$ cat src/rtl/calc_arbiter.sv
// -----------------------------------------------------------------------------
// calc_arbiter
//
// Round-robin front end that lets two clients share one Calculator datapath.
// A client raises its req bit with a stable 18-bit command {op, a, b}. The
// arbiter picks a winner, drives the command onto calc_din, waits CALC_LAT
// cycles for the calculator pipeline, captures RESULT/NEG and returns them
// with a one-cycle ack. The reserved op 2'b11 is answered at once with rsp_err
// set and never reaches the calculator.
//
// Parameters
//   CALC_LAT     cycles from a new calc_din value to valid calc_result (1..15)
// Ports
//   clk          clock, rising edge
//   reset        asynchronous, active-low reset
//   req[1:0]     request level per client
//   req0_din     client 0 command {op[1:0], a[7:0], b[7:0]}
//   req1_din     client 1 command, same format
//   ack[1:0]     one-cycle acknowledge to the served client
//   rsp_result   result returned to the client (held after ack)
//   rsp_neg      sign flag returned to the client
//   rsp_err      reserved-op flag returned to the client
//   busy         high whenever the arbiter is not idle
//   grant        index of the client currently or last served
//   calc_din     registered command bus to Calculator.DIN
//   calc_result  Calculator.RESULT
//   calc_neg     Calculator.NEG
// -----------------------------------------------------------------------------
module calc_arbiter #(
    parameter int CALC_LAT = 2
) (
    input  logic        clk,
    input  logic        reset,
    input  logic [1:0]  req,
    input  logic [17:0] req0_din,
    input  logic [17:0] req1_din,
    output logic [1:0]  ack,
    output logic [15:0] rsp_result,
    output logic        rsp_neg,
    output logic        rsp_err,
    output logic        busy,
    output logic        grant,
    output logic [17:0] calc_din,
    input  logic [15:0] calc_result,
    input  logic        calc_neg
);

    typedef enum logic [1:0] {
        IDLE = 2'd0,
        WAIT = 2'd1,
        RESP = 2'd2
    } state_t;

    localparam logic [3:0] LAT_M1 = 4'(CALC_LAT - 1);
    localparam logic [1:0] OP_RSVD = 2'b11;

    state_t      state_reg, state_next;
    logic [3:0]  cnt_reg, cnt_next;
    logic        grant_reg, grant_next;
    logic        rr_last_reg, rr_last_next;
    logic [17:0] calc_din_reg, calc_din_next;
    logic [15:0] result_reg, result_next;
    logic        neg_reg, neg_next;
    logic        err_reg, err_next;
    logic [1:0]  ack_reg, ack_next;

    logic        winner;
    logic [17:0] win_din;

    // Single requester wins outright; on a tie the client not served last wins.
    always_comb begin
        winner = 1'b0;
        case (req)
            2'b01:   winner = 1'b0;
            2'b10:   winner = 1'b1;
            2'b11:   winner = ~rr_last_reg;
            default: winner = 1'b0;
        endcase
    end

    assign win_din = winner ? req1_din : req0_din;

    always_comb begin
        state_next    = state_reg;
        cnt_next      = cnt_reg;
        grant_next    = grant_reg;
        rr_last_next  = rr_last_reg;
        calc_din_next = calc_din_reg;
        result_next   = result_reg;
        neg_next      = neg_reg;
        err_next      = err_reg;
        case (state_reg)
            IDLE: begin
                if (|req) begin
                    grant_next = winner;
                    if (win_din[17:16] == OP_RSVD) begin
                        // Reserved op is answered directly; calc_din keeps its
                        // last issued command.
                        err_next    = 1'b1;
                        result_next = 16'd0;
                        neg_next    = 1'b0;
                        state_next  = RESP;
                    end else begin
                        calc_din_next = win_din;
                        cnt_next      = LAT_M1;
                        state_next    = WAIT;
                    end
                end
            end
            WAIT: begin
                if (cnt_reg != 4'd0) begin
                    cnt_next = cnt_reg - 4'd1;
                end else begin
                    result_next = calc_result;
                    neg_next    = calc_neg;
                    err_next    = 1'b0;
                    state_next  = RESP;
                end
            end
            RESP: begin
                rr_last_next = grant_reg;
                state_next   = IDLE;
            end
            default: state_next = IDLE;
        endcase
    end

    // ack is registered from the next-state decode so it comes straight off a
    // flop; it is high exactly in the RESP cycle for the granted client.
    generate
        for (genvar gi = 0; gi < 2; gi++) begin : g_ack
            assign ack_next[gi] = (state_next == RESP) && (grant_next == 1'(gi));
        end
    endgenerate

    always_ff @(posedge clk or negedge reset) begin
        if (!reset) begin
            state_reg    <= IDLE;
            cnt_reg      <= 4'd0;
            grant_reg    <= 1'b0;
            rr_last_reg  <= 1'b1;
            calc_din_reg <= 18'd0;
            result_reg   <= 16'd0;
            neg_reg      <= 1'b0;
            err_reg      <= 1'b0;
            ack_reg      <= 2'b00;
        end else begin
            state_reg    <= state_next;
            cnt_reg      <= cnt_next;
            grant_reg    <= grant_next;
            rr_last_reg  <= rr_last_next;
            calc_din_reg <= calc_din_next;
            result_reg   <= result_next;
            neg_reg      <= neg_next;
            err_reg      <= err_next;
            ack_reg      <= ack_next;
        end
    end

    assign ack        = ack_reg;
    assign rsp_result = result_reg;
    assign rsp_neg    = neg_reg;
    assign rsp_err    = err_reg;
    assign busy       = (state_reg != IDLE);
    assign grant      = grant_reg;
    assign calc_din   = calc_din_reg;

endmodule

$ cat config.mk
export PLATFORM = asap7
export DESIGN_NAME = calc_arbiter
export DESIGN_NICKNAME = d
export VERILOG_FILES = /design/src/rtl/calc_arbiter.sv
export SDC_FILE = /design/constraint.sdc
export NUM_CORES = 1
export LEC_CHECK = 0
export ABC_CLOCK_PERIOD_IN_PS = 874
export BUFFER_PORTS_ARGS = -buffer_cell BUFx4_ASAP7_75t_R
export CAP_MARGIN = 20
export CORE_ASPECT_RATIO = 1.25
export CORE_MARGIN = 3
export CORE_UTILIZATION = 30
export CORNER = WC
export CTS_BUF_LIST = BUFx4_ASAP7_75t_R BUFx8_ASAP7_75t_R BUFx16f_ASAP7_75t_R
export DETAILED_ROUTE_END_ITERATION = 16
export PLACE_DENSITY = 0.5
export SLEW_MARGIN = 5
export SYNTH_ARGS = -nofsm -noshare
export SYNTH_HDL_FRONTEND = slang
export SYNTH_SLANG_ARGS = --single-unit
$ cat constraint.sdc
# times in ps, capacitances in fF
create_clock -name clk -period 874 [get_ports clk]
set_input_delay 174.8 -clock clk [delete_from_list [all_inputs] [get_ports clk]]
set_output_delay 174.8 -clock clk [all_outputs]
set_load 0.5 [all_outputs]
==> reports/qor.yml, run 1 <==
cts_root_buf: "BUFx4"
grt_use_m4: 0.0486
postCtsSetupBuffers: 0
synth_area_um2: 35.0
drive_gt1_frac: 0.368
ctsResizeCount: 0
cts_tree: "done"
fmax_mhz: 1970
finalInstanceArea_um2: 47.2
grt_max_degree: 47
synth_flop_cell: "DFFASRHQNx1"
numCtsBuffers: 5
start_kind: "flop"
grt_pass1_wl_um: 1450
final_util: 0.423
via_per_inst: 5.66
crit_buf_inv: 2
crit_family: "flip-flops"
ant_nets: 0
synthTopCellsByArea: "DFFASRHQNx1 (50%), INVx1 (8.1%), AO32x1 (6.3%), OA211x2 (6.3%), AOI21x1 (6.0%)"
synthArstFlopShare: 1.00
dieArea_um2: 283
cts_sinks: 46
clk_pin_slew_ps: 38
grt_pass1_vias: 2486
cellLeakagePower_nw: 455
rows: 43
place_area_um2: 46.5
period_minus_slack_ps: 509
final_common_cell: "BUFx4"
gp_congestion: 0.504
dr.first_iter.drc_count: 79
finalWirelength_um: 977
rsz0062_at_grt: "false"
crit_slowest_cell: "DFFASRHQNx1"
finalMaxSlewViolations: 0
max_stage_delay_ps: 135
setup-violations-final: 0
setup.worst_path.end_class: "primary output"
busiest_layer: "M2"
num_vias: 2580
fp.dieW_um: 15.7
stdcell_count: 456
overflow: 0
crit_path_max_fanout: 8
hold_viol_final: 0
tns_ps: 0
worstPathCellList: "AND2x4 > INVx1 > BUFx4"
worst_hold_slack_ps: 81.9
yosysTopAreaCellShare: 0.498
antennaDiodeCount: 0
min_period_over_period: 0.582
hp-class: "reg2reg"
fin_skew_ps: 5.28
initial_utilization: 0.314
routedWlPerCell_um: 2.14
synth_top_cell_by_area: "DFFASRHQNx1"
synthToLayoutAreaGrowth_pct: 34.8
outcome: "finished, final reports clean"
die_h_um: 18.1
power_density_mw_per_mm2: 5050
cts_buffer_depth: 2
yosys_warnings: 1
drv_cap: 0
drc: 0
ir_drop_mv: 1.67
port_buffers: 96
core-area_um2: 112
clk-insertion-delay-late_ps: 83
slew_headroom: 0.301
final_cell_mix: "BUFx4 (101), INVx1 (65), DFFASRHQNx1 (46), TIEHIx1 (46), NAND2x1 (24)"
largest_reg_flops: 18
grtUsagem3: 0.0627
critPathArrivalTime_ps: 334
dp_cells: 449
grt_usage: 0.0412
cts-htree-levels: 2
synth_cell_types: 26
ctsHoldBuffers: 0
boundaryPins: 97
yosysSeqAreaShare: 0.498
grtUsagem2: 0.0812
path_class: "reg2out"
synth-seq-cells: 46
dp_hpwl_um: 770
required_ps: 699
firstDrtPassIters: 4
worstMarginPinSlew_ps: 224
syn_inst: 252
avgSynthCellArea_um2: 0.139
fill_cells: 623
nNetsFinal: 427
==> synth_stat cells (3+ instances only) <==
cell / count
AND2x2: 4
AND3x1: 3
AO21x1: 3
AO32x1: 19
AOI21x1: 18
BUFx2: 11
BUFx3: 11
BUFx6f: 5
DFFASRHQNx1: 46
INVx1: 65
NAND2x1: 24
NOR2x1: 3
OA211x2: 19
OA21x2: 4
OR3x1: 3
==> layer usage <==
| layer | wire length, um | part of all wire | vias to the layer above |
|---|---|---|---|
| M4 | 211 | 0.22 | 36 |
| M3 | 358 | 0.37 | 141 |
| M5 | 45 | 0.046 | 0 |
| M6 | 0 | 0 | 0 |
| M1 | - | - | 988 |
| M7 | 0 | 0 | - |
| M2 | 362 | 0.37 | 1415 |
==> per-stage QoR <==
step	power, mW	setup slack, ps
floorplan	0.182	429
global placement	0.217	342
detailed placement	0.217	339
CTS	0.244	360
global route	0.252	350
finish	0.238	365
==> cell families after synthesis <==
logic type,count (synthesis),synth area share
simple gates,40,0.102
compound gates,70,0.236
buf+inv,95,0.162
other cells,1,0.00125
flops,46,0.498
==> final timing paths <==
check / start / end / slack (ps) / cells after the start
worst min-delay path: calc_din[12] / calc_din[12] / 82 / 1
min in group asynchronous: reset / calc_din[5] / 118 / 1
worst min register to register: calc_din[12] / calc_din[12] / 82 / 1
worst max-delay path: state_reg[1] / busy / 365 / 3
max in group asynchronous: reset / rr_last_reg / 662 / 1
worst max register to register: cnt_reg[0] / rsp_result[14] / 419 / 4
==> final cells by class <==
class	count	area (um2)	share of cell area
flip-flops and latches	46	17.4	0.369
multi-input cells	110	11.9	0.252
tie cells	46	2.01	0.0426
clock inverters	1	0.0729	0.00154
repair buffers	96	9.80	0.207
clock buffers	6	0.685	0.0145
inverters	65	2.84	0.0602
well taps	86	2.51	0.0531
==> power breakdown <==
| part | total, mW | switching, mW | internal (mW) |
|---|---|---|---|
| Clock | 0.0265 | 0.0150 | 0.0115 |
| Sequential | 0.0913 | 0.0128 | 0.0784 |
| Combinational | 0.121 | 0.0544 | 0.0659 |
| Total | 0.238 | 0.0822 | 0.156 |
Power figures use the tool's default switching activity.
==> inputs of run 2 (changes only) <==
--- a/config.mk
+++ b/config.mk
@@ -5,7 +5,7 @@
 export SDC_FILE = /design/constraint.sdc
 export NUM_CORES = 1
 export LEC_CHECK = 0
-export ABC_CLOCK_PERIOD_IN_PS = 874
+export ABC_CLOCK_PERIOD_IN_PS = 450
 export BUFFER_PORTS_ARGS = -buffer_cell BUFx4_ASAP7_75t_R
 export CAP_MARGIN = 20
 export CORE_ASPECT_RATIO = 1.25
@@ -14,7 +14,7 @@
 export CORNER = WC
 export CTS_BUF_LIST = BUFx4_ASAP7_75t_R BUFx8_ASAP7_75t_R BUFx16f_ASAP7_75t_R
 export DETAILED_ROUTE_END_ITERATION = 16
-export PLACE_DENSITY = 0.5
+export PLACE_DENSITY = 0.52
 export SLEW_MARGIN = 5
 export SYNTH_ARGS = -nofsm -noshare
 export SYNTH_HDL_FRONTEND = slang
==> constraint.sdc (replaced) <==
# times in ps, capacitances in fF
create_clock -name clk -period 450 [get_ports clk]
set_input_delay 90 -clock clk [delete_from_list [all_inputs] [get_ports clk]]
set_output_delay 90 -clock clk [all_outputs]
set_load 0.5 [all_outputs]
==> run 2 against run 1 <==
  * Clock power rose by 110%
  * Critical endpoint is now calc_din[9]
  * Largest cell class unchanged
  * Via count rose by 1.3%
  * Sequential power rose by 93%
  * Register-to-register slack got worse by 380 ps
==> reports/qor.yml, run 2 (synthesis results as in run 1) <==
fp.dieW_um: 15.7  # unchanged
routedWlPerCell_um: 2.14  # about the same
final_util: 0.429  # +0.00549
cp-endpoint: "calc_din[9]"
ir_drop_mv: 2.90  # +73%
finalMaxSlewViolations: 0  # unchanged
setup_slack_ps: 34.9  # -331 ps
gp_congestion: 0.510  # +1.1%
die_h_um: 18.1  # unchanged
required_ps: 503  # -196 ps
cts_tree: "done"
setup-violations-final: 0  # unchanged
net-switching-power_uw: 161  # +96%
antennaDiodeCount: 0  # unchanged
synthToLayoutAreaGrowth_pct: 36.6
pre_cts_slack_ps: 36.2  # -303 ps
numCtsBuffers: 5  # unchanged
critPathArrivalTime_ps: 468  # +134 ps
dp_cells: 454  # +1.1%
drc: 0  # unchanged
wl_m3_um: 362  # +1.1%
crit_slowest_cell: "DFFASRHQNx1"
max_stage_delay_ps: 118  # -17 ps
stdcell_count: 462  # +1.3%
firstDrtPassIters: 4  # unchanged
grt_pass1_vias: 2475  # -0.44%
nNetsFinal: 432  # +1.2%
start_kind: "flop"
fmax_mhz: 2410
final_cell_mix: "BUFx4 (102), INVx1 (65), DFFASRHQNx1 (46), TIEHIx1 (46), NAND2x1 (24)"
overflow: 0  # unchanged
rr_worst_depth: 5  # +1
crit_top_cell: "OA211x2"
r2r-start: "state_reg[0]"
initial_utilization: 0.314  # unchanged
path_class: "reg2reg"
worst_hold_slack_ps: 31.1  # -50.8 ps
seq_area_um2: 17.4  # unchanged
num_vias: 2614  # +1.3%
grt_pass1_wl_um: 1480  # +2.2%
cts_sinks: 46  # unchanged
clk_pin_slew_ps: 39  # +2 ps
power_density_mw_per_mm2: 9850  # +95%
worstPathCellList: "AND2x4 > OA21x2 > OA211x2 > OA211x2 > AOI21x1"
rows: 43  # unchanged
rrSetupSlack_ps: 35  # -384 ps
combPwrFrac: 0.509  # +0.003
tns_ps: 0  # unchanged
ant_nets: 0  # unchanged
dieArea_um2: 283  # unchanged
largest_reg_flops: 18  # unchanged
clk-insertion-delay-late_ps: 83  # about the same
cellLeakagePower_nw: 466  # +2.4%
min_period_over_period: 0.922
wl_m2_um: 388  # +7.2%
intPower_uw: 310  # +99%
netSwitchingFraction: 0.341  # -0.00332
rsz0062_at_grt: "false"
boundaryPins: 97  # unchanged
worstMarginPinSlew_ps: 182  # -42.0 ps
port_buffers: 96  # unchanged
power_frac_seq: 0.374  # -0.009
fill_cells: 608  # -2.4%
core-area_um2: 112  # unchanged
cts-htree-levels: 2  # unchanged
ctsHoldBuffers: 0  # unchanged
crit_path_max_fanout: 18  # +10
period_minus_slack_ps: 415
grt_usage: 0.0419  # +0.000702
wl_m4_um: 195  # -7.6%
drv_cap: 0  # unchanged
drive_gt1_frac: 0.378  # +0.0101
regToRegEndpoint: "calc_din[9]"
slew_headroom: 0.432  # +0.131
cts_root_buf: "BUFx4"
multiInputGateArea_um2: 11.9  # unchanged
hp-class: "in2async"
critPathLaunch: "state_reg[0]"
cts_buffer_depth: 2  # unchanged
dr.first_iter.drc_count: 88  # +11%
postCtsSetupBuffers: 0  # unchanged
fin_skew_ps: 6.06  # +0.781 ps
clockPowerShare: 0.116  # +0.005
outcome: "finished, final reports clean"
hold_viol_final: 0  # unchanged
setup.worst_path.end_class: "flop"
ctsResizeCount: 0  # unchanged
via_per_inst: 5.66  # about the same
finalWirelength_um: 990  # +1.3%
final_common_cell: "BUFx4"
dp_hpwl_um: 791  # +2.7%
grt_max_degree: 47  # unchanged
[run 2: changes by cell type in the layout (fill, tap and decap cells not counted)]
cell	delta
BUFx3	+1
INVx3	-1
INVx2	+1
BUFx4	+1
BUFx6f	+2
BUFx2	+2
[run 2: worst min path at each step]
stage                      start      endpoint  slack [ps]  cells past startpoint
floorplan                  reset   rr_last_reg          47                      0
global placement     calc_din[2]   calc_din[2]          84                      1
detailed placement  calc_din[12]  calc_din[12]          85                      1
CTS                        reset   calc_din[3]          35                      1
global route               reset   calc_din[3]          29                      1
finish                     reset   calc_din[3]          31                      1
[run 2: area by class of cell]
class | count | area share
timing repair buffer | 101 | 0.216
clock inverter | 1 | 0.00122
multi-input combinational | 110 | 0.248
tie | 46 | 0.0420
clock buffer | 7 | 0.0165
inverter | 65 | 0.0594
tap | 86 | 0.0524
sequential | 46 | 0.364
[run 2: critical path, delay by kind of cell, from the launching register on]
| kind | cells | cell delay, ps |
|---|---|---|
| AOI/OAI and AO/OA | 4 | 219 |
| DFF | 1 | 118 |
| and+or+nand+nor | 1 | 45 |
[run 2: per-layer routing]
layer | GRT usage | up-vias
M1 | - | 999
M2 | 0.0893 | 1410
M3 | 0.0642 | 164
M4 | 0.0428 | 37
M5 | 0.0135 | 4
M6 | 0 | 0
M7 | 0 | -
[run 2: metrics by stage]
step | power [mW] | instance area (um2)
2_1_floorplan | 0.352 | 37.0
3_3_place_gp | 0.425 | 47.0
3_5_place_dp | 0.427 | 47.0
4_1_cts | 0.481 | 47.9
5_1_grt | 0.498 | 47.9
6_report | 0.471 | 47.9
[run 2: power groups by stage]
stage                     Sequential (mW)  Combinational, mW  Clock (mW)
after global placement              0.180              0.246           0
final                               0.176              0.240      0.0547
after detailed placement            0.180              0.247           0
after global routing                0.180              0.259      0.0592
after floorplan                     0.178              0.175           0
after CTS                           0.177              0.248      0.0566
==> inputs of run 3 (changes only) <==
--- a/config.mk
+++ b/config.mk
@@ -9,7 +9,6 @@
 export BUFFER_PORTS_ARGS = -buffer_cell BUFx4_ASAP7_75t_R
 export CAP_MARGIN = 20
 export CORE_ASPECT_RATIO = 1.25
-export CORE_MARGIN = 3
 export CORE_UTILIZATION = 30
 export CORNER = WC
 export CTS_BUF_LIST = BUFx4_ASAP7_75t_R BUFx8_ASAP7_75t_R BUFx16f_ASAP7_75t_R
==> run 3 against run 2 <==
  * Total power is 0.27% lower
  * Clock power is 2% lower
  * Die area is 42% lower
  * Routed wire length is 20% lower
  * First-iteration DRC count is 57% lower
  * Utilization is 0.71 points lower
  * Critical path type unchanged
  * Critical endpoint unchanged
  * Largest cell class unchanged
==> reports/qor.yml, run 3 (synthesis results as in run 1) <==
outcome: "finished, final reports clean"
seq_area_um2: 17.4  # unchanged
core-area_um2: 114  # +2.3%
start_kind: "flop"
worst_hold_slack_ps: 32.1  # +1.01 ps
grt_pass1_vias: 2598  # +5.0%
cellLeakagePower_nw: 470  # +0.78%
dr.first_iter.drc_count: 38  # -57%
finalInstanceArea_um2: 48.2  # +0.64%
die_h_um: 14.1  # -22%
crit_path_max_fanout: 18  # unchanged
wl_m3_um: 352  # -2.8%
cts_root_buf: "BUFx4"
rsz0062_at_grt: "false"
cts_tree: "done"
final_cell_mix: "BUFx4 (101), INVx1 (65), DFFASRHQNx1 (46), TIEHIx1 (46), NAND2x1 (24)"
fin_skew_ps: 5.62  # -0.449 ps
place_area_um2: 47.3  # +0.68%
wl_m4_um: 77  # -61%
dp_hpwl_um: 593  # -25%
drc: 0  # unchanged
overflow: 0  # unchanged
fp.dieW_um: 11.7  # -26%
cts_buffer_depth: 2  # unchanged
final_common_cell: "BUFx4"
dieArea_um2: 164  # -42%
nNetsFinal: 435  # +0.69%
intPower_uw: 310  # about the same
min_period_over_period: 0.885  # -0.0377
ctsHoldBuffers: 0  # unchanged
period_minus_slack_ps: 398  # -17.0 ps
port_buffers: 96  # unchanged
fmax_mhz: 2510  # +4.3%
rr_worst_depth: 5  # unchanged
r2r-start: "state_reg[1]"
slew_headroom: 0.464  # +0.0322
ctsResizeCount: 0  # unchanged
setup.worst_path.end_class: "flop"
finalWirelength_um: 790  # -20%
finalMaxSlewViolations: 0  # unchanged
ant_nets: 0  # unchanged
pre_cts_slack_ps: 35.3  # -0.839 ps
routedWlPerCell_um: 1.69  # -21%
cts_sinks: 46  # unchanged
combPwrFrac: 0.516  # +0.007
critPathArrivalTime_ps: 452  # -16 ps
tns_ps: 0  # unchanged
regToRegEndpoint: "calc_din[9]"
top_layer_used: "M5"
rrSetupSlack_ps: 52  # +17 ps
grt_max_degree: 47  # unchanged
synthToLayoutAreaGrowth_pct: 37.5
final_util: 0.422  # -0.00706
wl_m2_um: 336  # -13%
largest_reg_flops: 18  # unchanged
clk-insertion-delay-late_ps: 83  # about the same
drive_gt1_frac: 0.383  # +0.00493
clockPowerShare: 0.114  # -0.002
power_density_mw_per_mm2: 9760  # -0.91%
drv_cap: 0  # unchanged
required_ps: 504  # about the same
path_class: "reg2reg"
initial_utilization: 0.307  # -0.00714
antennaDiodeCount: 0  # unchanged
crit_slowest_cell: "DFFASRHQNx1"
worstPathCellList: "AND2x4 > OA21x2 > OA211x2 > OA211x2 > AOI21x1"
grt_usage: 0.0614  # +0.0194
power_frac_seq: 0.370  # -0.004
setup-violations-final: 0  # unchanged
gp_congestion: 0.525  # +3.1%
cts-htree-levels: 2  # unchanged
firstDrtPassIters: 3  # -1
rows: 44  # +2.3%
hp-class: "in2async"
net-switching-power_uw: 160  # -0.67%
crit_top_cell: "OA211x2"
numCtsBuffers: 5  # unchanged
via_per_inst: 5.50  # -2.7%
multiInputGateArea_um2: 11.9  # unchanged
clk_pin_slew_ps: 42  # +2 ps
grt_pass1_wl_um: 1290  # -13%
max_stage_delay_ps: 103  # -15 ps
num_vias: 2570  # -1.7%
netSwitchingFraction: 0.340  # -0.00136
critPathLaunch: "state_reg[1]"
worstMarginPinSlew_ps: 171  # -10.3 ps
ir_drop_mv: 2.52  # -13%
fill_cells: 618  # +1.6%
cp-endpoint: "calc_din[9]"
hold_viol_final: 0  # unchanged
postCtsSetupBuffers: 0  # unchanged
setup_slack_ps: 51.9  # +17.0 ps
boundaryPins: 97  # unchanged
## run 3: power by group through the flow
stage | Combinational [mW] | Clock, mW | Sequential [mW]
finish | 0.242 | 0.0538 | 0.174
global route | 0.258 | 0.0590 | 0.176
CTS | 0.247 | 0.0563 | 0.174
detailed placement | 0.246 | 0 | 0.177
global placement | 0.245 | 0 | 0.177
floorplan | 0.175 | 0 | 0.178
## run 3: layer usage
metal  vias up  global-route usage
M1        1005                   -
M5           0              0.0177
M6           0                   0
M2        1392               0.141
M4          30              0.0296
M3         143               0.114
M7           -                   0
## run 3: critical path, delay by kind of cell (launching register included)
| kind | cells | cell delay, ps |
|---|---|---|
| and+or+nand+nor | 1 | 43 |
| DFF | 1 | 103 |
| AOI/OAI and AO/OA | 4 | 223 |
## run 3: stage by stage
| stage | power (mW) | instances |
|---|---|---|
| floorplan | 0.352 | 297 |
| finish | 0.470 | 467 |
| detailed placement | 0.423 | 459 |
| global route | 0.494 | 467 |
| CTS | 0.477 | 467 |
| global placement | 0.422 | 459 |
## run 3: worst min-delay path by stage
stage | start | endpoint | slack, ps | cells after the start
5_1_grt | reset | calc_din[6] | 35 | 1
3_3_place_gp | calc_din[15] | calc_din[15] | 84 | 1
6_report | reset | calc_din[6] | 32 | 1
2_1_floorplan | reset | rr_last_reg | 47 | 0
4_1_cts | reset | calc_din[2] | 34 | 1
3_5_place_dp | calc_din[1] | calc_din[1] | 84 | 1
## run 3: area by class of cell
class	instances	share of cell area
clock buffers	6	0.0142
flip-flops and latches	46	0.362
tie cells	46	0.0418
multi-input cells	110	0.247
inverters	65	0.0590
repair buffers	104	0.220
clock inverters	2	0.00303
well taps	88	0.0533
